===== src/rtl/tlul_mailbox_pkg.sv =====
// Mailbox register map, STATUS/CTRL bit positions, register-select enum and
// the captured-response record.
package tlul_mailbox_pkg;

  localparam logic [3:0] MboxDataOffset   = 4'h0;
  localparam logic [3:0] MboxStatusOffset = 4'h4;
  localparam logic [3:0] MboxCtrlOffset   = 4'h8;
  localparam logic [3:0] MboxRsvdOffset   = 4'hC;

  localparam int StEmptyBit    = 0;
  localparam int StFullBit     = 1;
  localparam int StOverflowBit = 2;
  localparam int StCountLsb    = 8;

  localparam int CtrlFlushBit = 0;
  localparam int CtrlIrqEnBit = 1;

  typedef enum logic [1:0] {
    SelData   = 2'd0,
    SelStatus = 2'd1,
    SelCtrl   = 2'd2,
    SelRsvd   = 2'd3
  } reg_sel_e;

  typedef struct packed {
    logic        get;
    logic        err;
    logic [1:0]  size;
    logic [7:0]  source;
    logic [31:0] data;
  } mbox_rsp_t;

  // Unaligned offsets fall into the reserved slot and therefore error out.
  function automatic reg_sel_e addr_to_sel(logic [3:0] off);
    case (off)
      MboxDataOffset:   return SelData;
      MboxStatusOffset: return SelStatus;
      MboxCtrlOffset:   return SelCtrl;
      default:          return SelRsvd;
    endcase
  endfunction

endpackage


===== src/rtl/tlul_pkg.sv =====
// Minimal TL-UL type package: A/D channel structs, opcodes and a 7-bit
// integrity helper shared by the response integrity generator.
package tlul_pkg;

  typedef enum logic [2:0] {
    PutFullData    = 3'h0,
    PutPartialData = 3'h1,
    Get            = 3'h4
  } tl_a_op_e;

  typedef enum logic [2:0] {
    AccessAck     = 3'h0,
    AccessAckData = 3'h1
  } tl_d_op_e;

  typedef struct packed {
    logic [6:0] cmd_intg;
    logic [6:0] data_intg;
  } tl_a_user_t;

  typedef struct packed {
    logic [6:0] rsp_intg;
    logic [6:0] data_intg;
  } tl_d_user_t;

  typedef struct packed {
    logic        a_valid;
    logic [2:0]  a_opcode;
    logic [2:0]  a_param;
    logic [1:0]  a_size;
    logic [7:0]  a_source;
    logic [31:0] a_address;
    logic [3:0]  a_mask;
    logic [31:0] a_data;
    tl_a_user_t  a_user;
    logic        d_ready;
  } tl_h2d_t;

  typedef struct packed {
    logic        d_valid;
    logic [2:0]  d_opcode;
    logic [2:0]  d_param;
    logic [1:0]  d_size;
    logic [7:0]  d_source;
    logic        d_sink;
    logic [31:0] d_data;
    tl_d_user_t  d_user;
    logic        d_error;
    logic        a_ready;
  } tl_d2h_t;

  // Hamming-style check bits: bit k covers positions whose index has bit k set,
  // bit 6 is overall parity.
  function automatic logic [6:0] intg7(logic [56:0] v);
    logic [6:0] p;
    p = '0;
    for (int j = 0; j < 57; j++) begin
      for (int k = 0; k < 6; k++) begin
        if (((j >> k) & 1) != 0) p[k] = p[k] ^ v[j];
      end
      p[6] = p[6] ^ v[j];
    end
    return p;
  endfunction

endpackage


===== src/rtl/mailbox_fifo.sv =====
// Mailbox message FIFO: registered storage, wrapping pointers, occupancy count
// and a flush that overrides any concurrent push or pop.
module mailbox_fifo #(
  parameter int Depth = 8
) (
  input  logic                   clk_i,
  input  logic                   rst_i,
  input  logic                   push_i,
  input  logic [31:0]            wdata_i,
  input  logic                   pop_i,
  input  logic                   flush_i,
  output logic [31:0]            rdata_o,
  output logic                   empty_o,
  output logic                   full_o,
  output logic [$clog2(Depth):0] count_o
);

  localparam int AW = $clog2(Depth);
  localparam int CW = AW + 1;

  logic [31:0]   mem_q [Depth];
  logic [AW-1:0] wptr_q, wptr_d, rptr_q, rptr_d;
  logic [CW-1:0] cnt_q, cnt_d;
  logic          do_push, do_pop;

  assign empty_o = (cnt_q == '0);
  assign full_o  = (cnt_q == CW'(Depth));
  assign count_o = cnt_q;
  assign rdata_o = empty_o ? 32'h0 : mem_q[rptr_q];

  // A full FIFO may still accept a word when the head leaves in the same cycle.
  assign do_pop  = pop_i && !empty_o;
  assign do_push = push_i && (!full_o || do_pop);

  always_comb begin
    wptr_d = wptr_q;
    rptr_d = rptr_q;
    cnt_d  = cnt_q;
    if (flush_i) begin
      wptr_d = '0;
      rptr_d = '0;
      cnt_d  = '0;
    end else begin
      if (do_push) wptr_d = wptr_q + AW'(1);
      if (do_pop)  rptr_d = rptr_q + AW'(1);
      case ({do_push, do_pop})
        2'b10:   cnt_d = cnt_q + CW'(1);
        2'b01:   cnt_d = cnt_q - CW'(1);
        default: cnt_d = cnt_q;
      endcase
    end
  end

  always_ff @(posedge clk_i or posedge rst_i) begin
    if (rst_i) begin
      wptr_q <= '0;
      rptr_q <= '0;
      cnt_q  <= '0;
    end else begin
      wptr_q <= wptr_d;
      rptr_q <= rptr_d;
      cnt_q  <= cnt_d;
    end
  end

  always_ff @(posedge clk_i) begin
    if (do_push && !flush_i) mem_q[wptr_q] <= wdata_i;
  end

endmodule


===== src/rtl/tlul_rsp_intg_gen.sv =====
// Fills the D-channel user integrity fields from the response command and data.
module tlul_rsp_intg_gen
  import tlul_pkg::*;
(
  input  tl_d2h_t tl_i,
  output tl_d2h_t tl_o
);

  logic unused_user;
  assign unused_user = ^tl_i.d_user;

  always_comb begin
    tl_o = tl_i;
    tl_o.d_user.rsp_intg  = intg7(57'({tl_i.d_opcode, tl_i.d_size, tl_i.d_error}));
    tl_o.d_user.data_intg = intg7(57'(tl_i.d_data));
  end

endmodule


===== src/rtl/tlul_mailbox.sv =====
// TL-UL device mailbox: DATA/STATUS/CTRL registers in front of a message FIFO.
// Optional message-pending interrupt built only when MAILBOX_IRQ_EN is defined.
module tlul_mailbox
  import tlul_pkg::*;
  import tlul_mailbox_pkg::*;
#(
  parameter int Depth = 8
) (
  input  logic        clk_i,
  input  logic        rst_i,
  input  tl_h2d_t     tl_i,
  output tl_d2h_t     tl_o,
  output logic        msg_valid_o,
  output logic [31:0] msg_data_o,
  input  logic        msg_ready_i,
  output logic        irq_o
);

  localparam int CW = $clog2(Depth) + 1;

  logic          fifo_empty, fifo_full;
  logic [CW-1:0] fifo_count;
  logic          push, pop, flush;
  logic          accept, is_get, is_put, addr_hi_ok;
  reg_sel_e      sel;
  logic          ovf_set, ovf_clr, irq_en_wr, acc_err;
  logic [31:0]   acc_rdata, status_word;
  logic          ovf_q, ovf_d, rsp_pending_q, rsp_pending_d;
  mbox_rsp_t     rsp_q, rsp_d;
  tl_d2h_t       rsp;

  logic unused_tl;
  assign unused_tl = ^{tl_i.a_param, tl_i.a_user};

  assign accept     = tl_i.a_valid && !rsp_pending_q;
  assign is_get     = (tl_i.a_opcode == Get);
  assign is_put     = (tl_i.a_opcode == PutFullData) || (tl_i.a_opcode == PutPartialData);
  assign addr_hi_ok = (tl_i.a_address[31:4] == '0);
  assign sel        = addr_hi_ok ? addr_to_sel(tl_i.a_address[3:0]) : SelRsvd;
  assign pop        = msg_valid_o && msg_ready_i;

  always_comb begin
    status_word = '0;
    status_word[StEmptyBit]        = fifo_empty;
    status_word[StFullBit]         = fifo_full;
    status_word[StOverflowBit]     = ovf_q;
    status_word[StCountLsb +: 8]   = 8'(fifo_count);
  end

  // Request decode: every side effect happens in the accept cycle.
  always_comb begin
    push      = 1'b0;
    flush     = 1'b0;
    ovf_set   = 1'b0;
    ovf_clr   = 1'b0;
    irq_en_wr = 1'b0;
    acc_err   = 1'b0;
    acc_rdata = '0;
    if (accept) begin
      if (!(is_get || is_put) || sel == SelRsvd) begin
        acc_err = 1'b1;
      end else if (is_get) begin
        if (sel == SelStatus) acc_rdata = status_word;
      end else begin
        case (sel)
          SelData: begin
            if (tl_i.a_mask != 4'hF) begin
              acc_err = 1'b1;
            end else if (fifo_full && !pop) begin
              acc_err = 1'b1;
              ovf_set = 1'b1;
            end else begin
              push = 1'b1;
            end
          end
          SelStatus: ovf_clr = tl_i.a_data[StOverflowBit];
          SelCtrl: begin
            flush     = tl_i.a_data[CtrlFlushBit];
            irq_en_wr = 1'b1;
          end
          default: acc_err = 1'b1;
        endcase
      end
    end
  end

  always_comb begin
    ovf_d = ovf_q;
    if (ovf_set)      ovf_d = 1'b1;
    else if (ovf_clr) ovf_d = 1'b0;
    rsp_pending_d = rsp_pending_q ? !tl_i.d_ready : accept;
    rsp_d = rsp_q;
    if (accept) begin
      rsp_d.get    = is_get;
      rsp_d.err    = acc_err;
      rsp_d.size   = tl_i.a_size;
      rsp_d.source = tl_i.a_source;
      rsp_d.data   = acc_rdata;
    end
  end

  always_ff @(posedge clk_i or posedge rst_i) begin
    if (rst_i) begin
      ovf_q         <= 1'b0;
      rsp_pending_q <= 1'b0;
    end else begin
      ovf_q         <= ovf_d;
      rsp_pending_q <= rsp_pending_d;
    end
  end

  // Response payload only matters while rsp_pending_q is set.
  always_ff @(posedge clk_i) begin
    rsp_q <= rsp_d;
  end

  always_comb begin
    rsp          = '0;
    rsp.d_valid  = rsp_pending_q;
    rsp.d_opcode = rsp_q.get ? AccessAckData : AccessAck;
    rsp.d_size   = rsp_q.size;
    rsp.d_source = rsp_q.source;
    rsp.d_data   = rsp_q.data;
    rsp.d_error  = rsp_q.err;
    rsp.a_ready  = !rsp_pending_q;
  end

  tlul_rsp_intg_gen u_rsp_intg (
    .tl_i (rsp),
    .tl_o (tl_o)
  );

  mailbox_fifo #(.Depth(Depth)) u_fifo (
    .clk_i   (clk_i),
    .rst_i   (rst_i),
    .push_i  (push),
    .wdata_i (tl_i.a_data),
    .pop_i   (pop),
    .flush_i (flush),
    .rdata_o (msg_data_o),
    .empty_o (fifo_empty),
    .full_o  (fifo_full),
    .count_o (fifo_count)
  );

  assign msg_valid_o = !fifo_empty;

`ifdef MAILBOX_IRQ_EN
  logic irq_en_q, irq_en_d, irq_q, irq_d;

  always_comb begin
    irq_en_d = irq_en_wr ? tl_i.a_data[CtrlIrqEnBit] : irq_en_q;
    irq_d    = irq_en_q && !fifo_empty;
  end

  always_ff @(posedge clk_i or posedge rst_i) begin
    if (rst_i) begin
      irq_en_q <= 1'b0;
      irq_q    <= 1'b0;
    end else begin
      irq_en_q <= irq_en_d;
      irq_q    <= irq_d;
    end
  end

  assign irq_o = irq_q;
`else
  logic unused_irq_en_wr;
  assign unused_irq_en_wr = irq_en_wr;
  assign irq_o = 1'b0;
`endif

endmodule


===== config.mk =====
export PLATFORM = ihp-sg13g2
export DESIGN_NAME = tlul_mailbox
export DESIGN_NICKNAME = d
export VERILOG_FILES = /design/src/rtl/tlul_mailbox_pkg.sv /design/src/rtl/tlul_pkg.sv /design/src/rtl/mailbox_fifo.sv /design/src/rtl/tlul_rsp_intg_gen.sv /design/src/rtl/tlul_mailbox.sv
export SDC_FILE = /design/constraint.sdc
export NUM_CORES = 1
export LEC_CHECK = 0
export BUFFER_PORTS_ARGS = -buffer_cell sg13g2_buf_2
export CORE_UTILIZATION = 43
export DETAILED_ROUTE_END_ITERATION = 8
export HOLD_SLACK_MARGIN = 0.1
export REMOVE_ABC_BUFFERS = 1
export SETUP_SLACK_MARGIN = 0.05
export SYNTH_ARGS = -nofsm -noshare
export SYNTH_HDL_FRONTEND = slang
export SYNTH_SLANG_ARGS = --single-unit
export TNS_END_PERCENT = 20

===== constraint.sdc =====
create_clock -name clk_i -period 3.05 [get_ports clk_i]
set_input_delay 0.61 -clock clk_i [delete_from_list [all_inputs] [get_ports clk_i]]
set_output_delay 0.61 -clock clk_i [all_outputs]
set_load 0.02 [all_outputs]

After elaboration in Yosys (flattened, before gate mapping):

Memories as Yosys holds them, arrays and structs flattened.
Cells that the tools add are included.

* $add $sub $neg: 4
* equality and inequality tests: 11
* multiplexer cells: 38
* bitwise operators: 117
* reduce and logical (&&, ||, !) cells: 29

Operators by type and width (number)
* 1-bit XOR: 111
* 32-bit 2-to-1 mux: 1
* 28-bit zero test: 1
* 1-bit 2-to-1 mux: 28
* 3-bit 2-to-1 mux: 4
* 4-bit equality test, second input constant: 2
* 4-bit zero test: 2
* 4-bit one-hot mux with 2 select lines: 1
* 1-bit zero test: 7
* 3-bit by 1-bit adder with 3-bit output, second input constant: 2
* 2-bit equality test, second input constant: 3
* 1-bit logical AND: 6
* 2-bit one-hot mux with 3 select lines: 1
* 2-bit nonzero test: 3
* 4-bit by 1-bit adder with 4-bit output, second input constant: 1
* 2-bit by 1-bit equality test with 1-bit output, second input constant: 2
* 4-bit by 3-bit equality test with 1-bit output, second input constant: 1
* 1-bit logical OR: 4
* 4-bit 2-to-1 mux: 1
* 4-bit != test, second input constant: 1
* 2-bit OR reduction: 2
* 4-bit by 1-bit subtractor with 4-bit output, second input constant: 1
* 3-bit by 1-bit equality test with 1-bit output, second input constant: 1
* 3-bit equality test, second input constant: 1
* 9 further kinds: 12

* bits in registers: 56
* memory bits (writable): 256
* input bits: 103
* output and inout port bits: 100
* word-level logic and storage cells: 211
* memories: 1

Memory list
* u_fifo.mem_q: depth 8, width 32, rd ports 1, clocked after Yosys merged registers in 0, wr ports 1, RTL line mailbox_fifo.sv:21 `logic [31:0] mem_q [Depth];`

Logic depth before layout (Yosys ltp):

Gate-level depths: netlist (run 1).

* word-level depth: 31
* mapped depth: 10
* depth with buffers taken out: 8

Cells and area by module:

A second synthesis (run 1) with hierarchy kept.

* cell total of the unflattened synthesis: 1040
* area total of the unflattened synthesis: 25786.8 µm²

By module, submodules not included
* mailbox_fifo: instances 1, cells each 820, area an instance 22497.3 µm², seq. area each 13031.0 µm²
* tlul_mailbox: instances 1, cells each 95, area an instance 1888.8 µm², seq. area each 1028.8 µm²
* tlul_rsp_intg_gen: instances 1, cells each 125, area an instance 1400.7 µm², seq. area each 0.0 µm²

Least setup slack after synthesis (run 1):

No wires, ideal clock.

* path kind: in2reg
* from: input port tl_i[63] in the netlist's numbering
* to: memory u_fifo.mem_q[1][2]
* setup time: 122 ps
* arrival: 1868 ps
* required time: 2928 ps
* setup slack: 1059 ps
* stages: 9
* buffers on the path: 3
* cell sequence: nor4_2 and4_1 and3_1 buf_8 nand2_2 buf_8 nor4_2 buf_8 mux2_1

* cells in the longest elaborated chain, start to end: 11
* elaborated cells on any way between the ends: 19
* those cells by class: eq/ne (2); mux (11); reduce/logical (6)

RTL lines
* start: declaration: RTL line tlul_mailbox.sv:11 `input tl_h2d_t tl_i,`
* 28-bit zero test (*): RTL line tlul_mailbox.sv:38 `assign addr_hi_ok = (tl_i.a_address[31:4] == '0);`
* 2-bit 2-to-1 mux (*): RTL line tlul_mailbox.sv:39 `assign sel = addr_hi_ok ? addr_to_sel(tl_i.a_address[3:0]) : SelRsvd;`
* 2-bit equality test / 2-bit zero test (equally long branches): RTL line tlul_mailbox.sv:65 `case (sel)`
* 1-bit 2-to-1 mux: RTL line tlul_mailbox.sv:65
* 1-bit 2-to-1 mux: RTL line tlul_mailbox.sv:62 `end else if (is_get) begin`
* 1-bit 2-to-1 mux: RTL line tlul_mailbox.sv:60 `if (!(is_get || is_put) || sel == SelRsvd) begin`
* 1-bit 2-to-1 mux: RTL line tlul_mailbox.sv:59 `if (accept) begin`
* 1-bit zero test / 1-bit logical AND (equally long branches): RTL line mailbox_fifo.sv:67, mailbox_fifo.sv:33
* 1-bit logical AND (*): RTL line mailbox_fifo.sv:67 `if (do_push && !flush_i) mem_q[wptr_q] <= wdata_i;`
* 1-bit 2-to-1 mux (*): RTL line mailbox_fifo.sv:67
* 1-bit 2-to-1 mux (implied by the code) (*): RTL line mailbox_fifo.sv:67
* end: declaration: RTL line mailbox_fifo.sv:21

Mark *: on every way between the ends. The rest lies on a longest branch, timed or not.

Final worst setup path (run 1):

* from: register u_fifo.rptr_q[0]
* to: output port msg_data_o[25]

* cells in the longest elaborated chain, start to end: 2

RTL lines
* start: declaration: RTL line mailbox_fifo.sv:22 `logic [AW-1:0] wptr_q, wptr_d, rptr_q, rptr_d;`
* start signal: assignment: RTL line mailbox_fifo.sv:61 `rptr_q <= rptr_d;`
* memory 8 x 32 bit
* 32-bit 2-to-1 mux: RTL line mailbox_fifo.sv:29 `assign rdata_o = empty_o ? 32'h0 : mem_q[rptr_q];`
* end: declaration: RTL line tlul_mailbox.sv:14 `output logic [31:0] msg_data_o,`

No other way between the ends.

==> results of run 1 <==
==> final cells by class <==
type	count	area (um^2)
Clock buffer	49	2030
Clock inverter	1	5.44
Fill cell	3018	27400
Inverter	15	83.5
Multi-Input combinational cell	537	9440
Sequential cell	287	14100
Tie cell	314	2280
Timing Repair Buffer	239	2050
==> per-layer routing <==
metal | up-vias | wire [um]
Metal1 | 4371 | -
Metal2 | 3657 | 23800
Metal3 | 43 | 20400
Metal4 | 0 | 338
Metal5 | - | 0
==> registers in the layout, indices dropped and copies added (netlist names) <==
| register | cells |
|---|---|
| rsp | 18 |
| rsp_pending_q | 1 |
| u_fifo.wptr_q | 3 |
| u_fifo.rptr_q | 3 |
| u_fifo.count_o | 4 |
| ovf_q | 1 |
| u_fifo.mem_q | 256 |
| rsp_q | 1 |
==> cells in the final DEF, fill, tap and decap left out, types with 3 or more instances in the layout <==
master / instances
buf_8: 9
a22oi_1: 7
nand2_1: 37
xnor2_1: 11
buf_2: 160
nand3_1: 3
nor4_2: 11
nand4_1: 9
tiehi: 275
nor2b_1: 7
mux4_1: 64
and4_1: 5
xor2_1: 9
mux2_1: 262
nand2b_1: 33
nor2_1: 12
nor3_1: 3
o21ai_1: 5
and2_1: 7
buf_1: 75
buf_4: 4
tielo: 39
a21oi_1: 36
and3_1: 3
buf_16: 40
inv_1: 15
dfrbpq_1: 287
mux2_2: 7
==> power by group through the flow <==
stage	logic [mW]	registers, mW	clock network, mW
2_1_floorplan	0.109	5.21	0
3_3_place_gp	0.251	5.20	0
3_5_place_dp	0.252	5.20	0
4_1_cts	0.253	5.16	3.26
5_1_grt	0.287	5.16	3.39
6_report	0.260	5.16	3.23
==> critical path: stages, from the launching register on <==
cell and delay (ns):
dfrbpq_1 0.32, buf_4 0.20, buf_1 0.35, mux4_1 0.26
nand2b_1 0.06, a21oi_1 0.15, buf_2 0.15
==> worst paths after layout <==
| path | start | end | slack, ns | cells after the start |
|---|---|---|---|---|
| hold / removal | ovf_q | ovf_q | 0.30 | 2 |
| hold reg to reg | ovf_q | ovf_q | 0.30 | 2 |
| setup reg to reg | rsp_pending_q | u_fifo.mem_q[5][5] | 1.14 | 7 |
| min in group asynchronous | rst_i | rsp_pending_q | 0.61 | 2 |
| setup / recovery | u_fifo.rptr_q[0] | msg_data_o[25] | 0.64 | 6 |
| max in group asynchronous | rst_i | u_fifo.wptr_q[1] | 2.12 | 3 |
==> cells by family (layout without fill, tap and decap cells) <==
logic type / after synthesis / after routing
multiplexers: 333 / 333
flip-flops: 287 / 287
buffers and inverters: 153 / 304
AND/OR/NAND/NOR: 135 / 135
AO/OA/AOI/OAI: 49 / 49
XOR/XNOR: 20 / 20
other: 2 / 314
==> stage by stage <==
stage	hold WS [ns]	area, um^2	setup TNS, ns	setup slack (ns)
after detailed placement	0.291	27900	0	0.473
after floorplan	0.268	25900	-10.18	-0.256
after global placement	0.290	27900	0	0.495
after global routing	0.320	29900	0	0.407
after CTS	0.299	29900	0	0.535
final	0.295	29900	0	0.635
==> flow_summary.yaml, run 1 <==
synthesis:
  yosysMostFrequentCell: "dfrbpq_1"
  netlist_top_cells_area: "dfrbpq_1 56%, mux2_1 19%, mux4_1 9.7%, buf_1 2.9%, buf_8 2.5%"
  synth-compound-area-share: 0.0184
  synth_top_cell_by_area: "dfrbpq_1"
  yosys_most_used_dff: "dfrbpq_1"
  synthCells: 979
  synth.yosys.warnings: 1
  synthDistinctLibCells: 34
  ys_ff_latch: 287
  ys_top_cells_by_count: "287 x dfrbpq_1, 262 x mux2_1, 101 x buf_1, 64 x mux4_1, 37 x nand2_1"
  synth_xor_area_frac: 0.0116
  synth-simple-area-share: 0.0539
  synth.area.mux_share: 0.292
  netlist_area_um2: 25100
  synth_top_area_frac: 0.561
  ys_seq_area_frac: 0.561
  synth_comb_area_leader: "multiplexers"
  syn_area_per_cell_um2: 25.6
placed_design:
  placedCellCount: 1392
  place.gp.congestion: 0.473
  place.detailed.hpwl_mm: 33.3
  io_buffers: 146
route:
  postRouteWirelength_mm: 44.5
  via_count: 8071
  wl_per_cell_um: 30.8
  first_pass_iters: 4
  drc: 0
  vias_per_cell: 5.60
  ant_nets: 0
  drt_iter0_drc: 359
layout:
  nets: 1542
  area_growth_pct: 19.4
  diodes: 0
  drive_gt1_frac: 0.164
  final_cell_count_no_fill: 1442
  final_core_util: 0.522
power_and_ir_drop:
  power_leakage_nw: 1900
  power_density_nw_per_um2: 289
  p_switching_mw: 1.30
  swShare: 0.150
  clkPwrFrac: 0.373
  comb_power_share: 0.030
  intPower_mw: 7.34
  finalPower_mw: 8.64
  pwr-share-seq: 0.596
  ir_drop_uv: 5160
clock_network:
  htreeDepth: 3
  cts.clk_slew.worst_paths_ns: 0.03
  post_cts_resized: 0
  cts_setup_buffers: 0
  root_buffer: "buf_8"
  hold_buffers: 0
  clk_latency_ns: 0.31
  cts_max_path_buffers: 3
  cts_sinks: 287
  cts_buffers: 45
  cts_tree: "built"
die:
  core_um2: 57400
  die_area_um2: 76500
  start_util: 0.437
  io_pins: 203
  die_h_um: 277
  fp.dieW_um: 277
  n_tap_cell: 0
  num_rows: 63
global_route:
  grt_max_degree: 9
  grt.overflow.total: 0
  grt_use_metal3: 0.126
  grt.total_usage: 0.0765
  grt_pass1_vias: 9028
  metal4_usage: 0.000621
  grt_pass1_wl_mm: 67.9
  grt.busiest_layer: "Metal2"
  antenna_found_initial: 0
  gr-usage-metal2: 0.185
timing:
  fin_skew_ns: 0.00691
  maxSlewHeadroom: 0.798
  post-route-min-period_ns: 2.41
  drv_fanout: 0
  hold_viol_final: 0
  finalCritPeriodShare: 0.792
  rsz0062_at_grt: "false"
  slew_viol_final: 0
  fmax_ghz: 0.414
  setup_viol: 0
  worstMarginPinSlew_ns: 0.508
job:
  drv_cap: 0
worst_setup_path:
  worstPathArrival_ns: 1.80
  cp_max_fo: 8
  cp-end-kind: "output port"
  critical_path_class: "flop to output port"
  startpoint_type: "flop"
  required_ns: 2.44
hold_path:
  hp-class: "flop to flop"
run_status:
  status: "completed"
Note: power is estimated with default switching activity, not from simulation.
==> run 2, diff against run 1 <==
PLACE_DENSITY = 0.66   (was not set)
clock period = 2 ns   (was 3.05 ns; I/O delays follow)
==> run 2 against run 1 <==
  * Clock power rose by 52%
  * Global-route usage shrank 0.12 points
  * Critical path depth is the same
  * Critical path type unchanged
  * Largest cell class unchanged
==> flow_summary.yaml, run 2 (synthesized netlist as in run 1, its figures left out) <==
power_and_ir_drop:
  p_switching_mw: 1.96
  power_leakage_nw: 1890
  swShare: 0.149
  comb_power_share: 0.030
  finalPower_mw: 13.2
  clkPwrFrac: 0.373
  ir_drop_uv: 15400
  pwr-share-seq: 0.597
  power_density_nw_per_um2: 432
  intPower_mw: 11.2
placed_design:
  placed_cell_area_um2: 28400
  dp_slack_ns: 0.0141
  io_buffers: 146
  place.detailed.hpwl_mm: 33.0
  place.gp.congestion: 0.487
die:
  fp.dieW_um: 277
  num_rows: 63
  io_pins: 203
  start_util: 0.437
  die_area_um2: 76500
  n_tap_cell: 0
  die_h_um: 277
  core_um2: 57400
clock_network:
  htreeDepth: 3
  cts_sinks: 287
  root_buffer: "buf_8"
  cts_buffers: 45
  cts_tree: "built"
  cts.clk_slew.worst_paths_ns: 0.03
  cts_max_path_buffers: 3
  clk_latency_ns: 0.30
layout:
  diodes: 0
  layout_common_cells: "285 x dfrbpq_1, 275 x tiehi, 262 x mux2_1"
  finish.instance_area_um2: 30500
  drive_gt1_frac: 0.189
  final_common_cell: "dfrbpq_1"
  largest_register_ffs: 256
  area_growth_pct: 21.5
  fillers: 2949
  largest-register: "u_fifo.mem_q"
  nets: 1554
worst_setup_path:
  cp_max_fo: 8
  slowest_delay_ns: 0.27
  crit_chain: "buf_8, buf_1, mux4_1, nand2b_1, a21oi_1, buf_2"
  required_ns: 1.60
  startpoint_type: "flop"
  r2r.worst_path.cells: 8
  worstPathArrival_ns: 1.40
  critical_path_class: "flop to output port"
  cp-end-kind: "output port"
  r2r_end: "u_fifo.mem_q[7][22]"
  r2r_slack_ns: 0.32
  cp_slowest_cell: "mux4_1"
  r2r-start: "rsp_pending_q"
route:
  wl_metal3_mm: 20.3
  wirelength_metal2_mm: 23.2
  first_pass_iters: 4
  drc: 0
  wl_per_cell_um: 30.1
  postRouteWirelength_mm: 43.7
  drt_iter0_drc: 299
  ant_nets: 0
  dr_wl_metal4_um: 161
  vias_per_cell: 5.48
  via_count: 7969
global_route:
  grt_max_degree: 9
  grt.overflow.total: 0
  grt.total_usage: 0.0754
  grt_pass1_vias: 8940
  antenna_found_initial: 0
  grt_pass1_wl_mm: 66.9
hold_path:
  hold_depth: 2
  hold_start: "tl_i[0]"
  min_to: "rsp_pending_q"
  hp-class: "primary input to flop"
run_status:
  status: "completed"
timing:
  hold_ws_ns: 0.258
  drv_fanout: 0
  hold_viol_final: 0
  setup_viol: 0
  post-route-min-period_ns: 1.80
  maxSlewHeadroom: 0.884
  slew_viol_final: 0
  worstMarginPinSlew_ns: 0.291
  setup_ws_ns: 0.196
  rsz0062_at_grt: "true"
  fin_skew_ns: 0.00719
  fmax_ghz: 0.554
  finalCritPeriodShare: 0.902
job:
  drv_cap: 0
==> run 2: changes by cell type in the layout (fill, tap and decap cells not counted), sizes merged <==
cell  change
buf      +12
==> run 2: repair_timing <==
action,in CTS,in global routing
hold buffers,0,0
resized for setup,3,4
setup buffers,0,2
endpoints found under the setup margin,17,29
==> run 2: power groups by stage <==
stage | Clock, mW | Combinational [mW] | Sequential [mW]
after floorplan | 0 | 0.166 | 7.95
after global placement | 0 | 0.386 | 7.92
after detailed placement | 0 | 0.387 | 7.93
after CTS | 4.97 | 0.388 | 7.86
after global routing | 5.18 | 0.434 | 7.86
final | 4.91 | 0.397 | 7.86
==> run 2: final cells by class <==
type	count	area, um^2	area share
Tie cell	314	2280	0.0748
Multi-Input combinational cell	537	9450	0.310
Timing Repair Buffer	251	2570	0.0844
Clock buffer	49	2030	0.0665
Inverter	15	83.5	0.00274
Sequential cell	287	14100	0.461
Clock inverter	1	5.44	0.000179
==> run 2: worst max-delay path: cells and delay by family, from the launching register on <==
kind            cells  cell delay [ns]
buf+inv             3             0.43
compound gates      1             0.10
simple gates        1             0.05
flops               1             0.24
mux                 1             0.27
==> run 2: worst max path at each step <==
stage	startpoint	endpoint	depth (start not counted)
after floorplan	u_fifo.rptr_q[0]	msg_data_o[0]	3
after global placement	tl_i[63]	u_fifo.mem_q[4][7]	9
after detailed placement	tl_i[63]	u_fifo.mem_q[7][22]	9
after CTS	u_fifo.rptr_q[0]	msg_data_o[17]	6
after global routing	u_fifo.rptr_q[0]	msg_data_o[27]	6
final	u_fifo.rptr_q[0]	msg_data_o[27]	6
==> run 2: layer usage <==
metal	track usage	share of wire
Metal4	0	0.0037
Metal5	0	0.00039
Metal3	0.128	0.46
Metal2	0.178	0.53
==> run 2: through the flow <==
stage	utilization	std cells	setup TNS [ns]
2_1_floorplan	-	1153	-217.63
3_3_place_gp	0.495	1402	0
3_5_place_dp	0.495	1402	0
4_1_cts	0.531	1452	0
5_1_grt	0.531	1454	0
6_report	0.531	1454	0
==> run 3, diff against run 2 <==
==> constraint.sdc (replaced) <==
create_clock -name clk_i -period 2 [get_ports clk_i]
set_input_delay 0.2 -clock clk_i [delete_from_list [all_inputs] [get_ports clk_i]]
set_output_delay 0.2 -clock clk_i [all_outputs]
set_load 0.02 [all_outputs]
==> run 3 against run 2 <==
  * Routed wire length is 1.3% higher
  * First-iteration DRC count fell by 22%
  * Fmax is 1.1% higher
  * Via count increased by 2.4%
  * Clock power about the same
  * Final cell count grew 0.34%
  * Setup slack better by 0.020 ns
==> flow_summary.yaml, run 3 (synthesized netlist as in run 1, its figures left out) <==
run_status:
  status: "completed"
die:
  die_area_um2: 76500
  start_util: 0.437
  io_pins: 203
  num_rows: 63
  core_um2: 57400
  die_h_um: 277
  n_tap_cell: 0
  fp.dieW_um: 277
layout:
  final_common_cell: "dfrbpq_1"
  area_growth_pct: 20.9
  nets: 1559
  drive_gt1_frac: 0.181
  largest-register: "u_fifo.mem_q"
  final_cell_count_no_fill: 1459
  layout_common_cells: "287 x dfrbpq_1, 275 x tiehi, 262 x mux2_1"
  largest_register_ffs: 256
  diodes: 0
  finish.instance_area_um2: 30300
placed_design:
  place.detailed.hpwl_mm: 33.1
  dp_slack_ns: 0.216
  place.gp.congestion: 0.488
  placed_cell_area_um2: 28100
  placedCellCount: 1397
  io_buffers: 146
route:
  wl_per_cell_um: 30.4
  wirelength_metal2_mm: 24.0
  postRouteWirelength_mm: 44.3
  drc: 0
  first_pass_iters: 4
  via_count: 8158
  ant_nets: 0
  dr_wl_metal4_um: 272
  drt_iter0_drc: 232
  vias_per_cell: 5.59
  wl_metal3_mm: 20.0
global_route:
  grt_pass1_vias: 9138
  grt_max_degree: 9
  grt.overflow.total: 0
  antenna_found_initial: 0
  grt_pass1_wl_mm: 67.4
  grt.total_usage: 0.0754
timing:
  setup_ws_ns: 0.216
  fin_skew_ns: 0.00846
  drv_fanout: 0
  hold_viol_final: 0
  rsz0062_at_grt: "false"
  maxSlewHeadroom: 0.885
  post-route-min-period_ns: 1.78
  worstMarginPinSlew_ns: 0.288
  fmax_ghz: 0.561
  setup_viol: 0
  slew_viol_final: 0
  finalCritPeriodShare: 0.892
worst_setup_path:
  cp_max_fo: 8
  cp-end-kind: "output port"
  required_ns: 1.80
  crit_chain: "buf_4, buf_2, mux4_1, nand2_1, a21oi_1, buf_2"
  slowest_delay_ns: 0.30
  critical_path_class: "flop to output port"
  startpoint_type: "flop"
  worstPathArrival_ns: 1.58
  critical_path.most_common_cell: "buf_2"
  cp_slowest_cell: "mux4_1"
clock_network:
  htreeDepth: 3
  cts_sinks: 287
  clk_latency_ns: 0.31
  cts_max_path_buffers: 3
  cts_setup_buffers: 0
  cts_tree: "built"
  root_buffer: "buf_8"
  cts_buffers: 45
  cts.clk_slew.worst_paths_ns: 0.03
power_and_ir_drop:
  ir_drop_uv: 6850
  power_leakage_nw: 1890
  power_density_nw_per_um2: 436
  finalPower_mw: 13.2
job:
  drv_cap: 0
hold_path:
  hp-class: "primary input to flop"
run 3: worst max-delay path, delay by kind of cell (launching register included):
family	cells	cell delay [ns]
DFF	1	0.29
AOI/OAI and AO/OA	1	0.07
muxes	1	0.30
buffers and inverters	3	0.56
and+or+nand+nor	1	0.05
run 3: what timing repair did:
| action | in CTS | in global routing |
|---|---|---|
| endpoints found under the setup margin | 0 | 8 |
| hold buffers | 12 | 0 |
| endpoints found under the hold margin | 11 | 0 |
| resized for setup | 0 | 1 |
run 3: final cells by class:
cell class                      count  area, um^2
Multi-Input combinational cell    537        9440
Inverter                           15        83.5
Tie cell                          314        2280
Timing Repair Buffer              256        2420
Fill cell                        2978       27100
Clock inverter                      1        5.44
Clock buffer                       49        2030
Sequential cell                   287       14100
run 3: per-stage QoR:
stage / setup TNS (ns) / hold WS (ns) / utilization
after global placement: 0 / 0.290 / 0.489
after floorplan: -171.06 / 0.268 / -
after detailed placement: 0 / 0.286 / 0.489
after CTS: 0 / 0.112 / 0.528
after global routing: 0 / 0.116 / 0.528
final: 0 / 0.141 / 0.528
run 3: worst paths after layout:
kind                                         from                  to  cells past startpoint  slack (ns)
worst min register to register              ovf_q               ovf_q                      2        0.29
worst max register to register  u_fifo.count_o[1]  u_fifo.mem_q[5][1]                      8        0.28
worst max-delay path             u_fifo.rptr_q[0]       msg_data_o[4]                      6        0.22
worst min-delay path                     tl_i[99]              rsp[1]                      3        0.14
min in group asynchronous                   rst_i   u_fifo.count_o[2]                      2        0.22
max in group asynchronous                   rst_i    u_fifo.rptr_q[1]                      3        1.51
run 3: report_power, final:
part	switching (mW)	internal, mW
registers	0.0219	7.84
logic	0.270	0.148
clock network	1.71	3.23
run 3: layer usage:
layer / GRT usage / vias up / share of wire
Metal3: 0.124 / 57 / 0.45
Metal4: 0 / 0 / 0.0061
Metal2: 0.183 / 3706 / 0.54
Metal5: 0 / - / 0
Metal1: - / 4395 / -
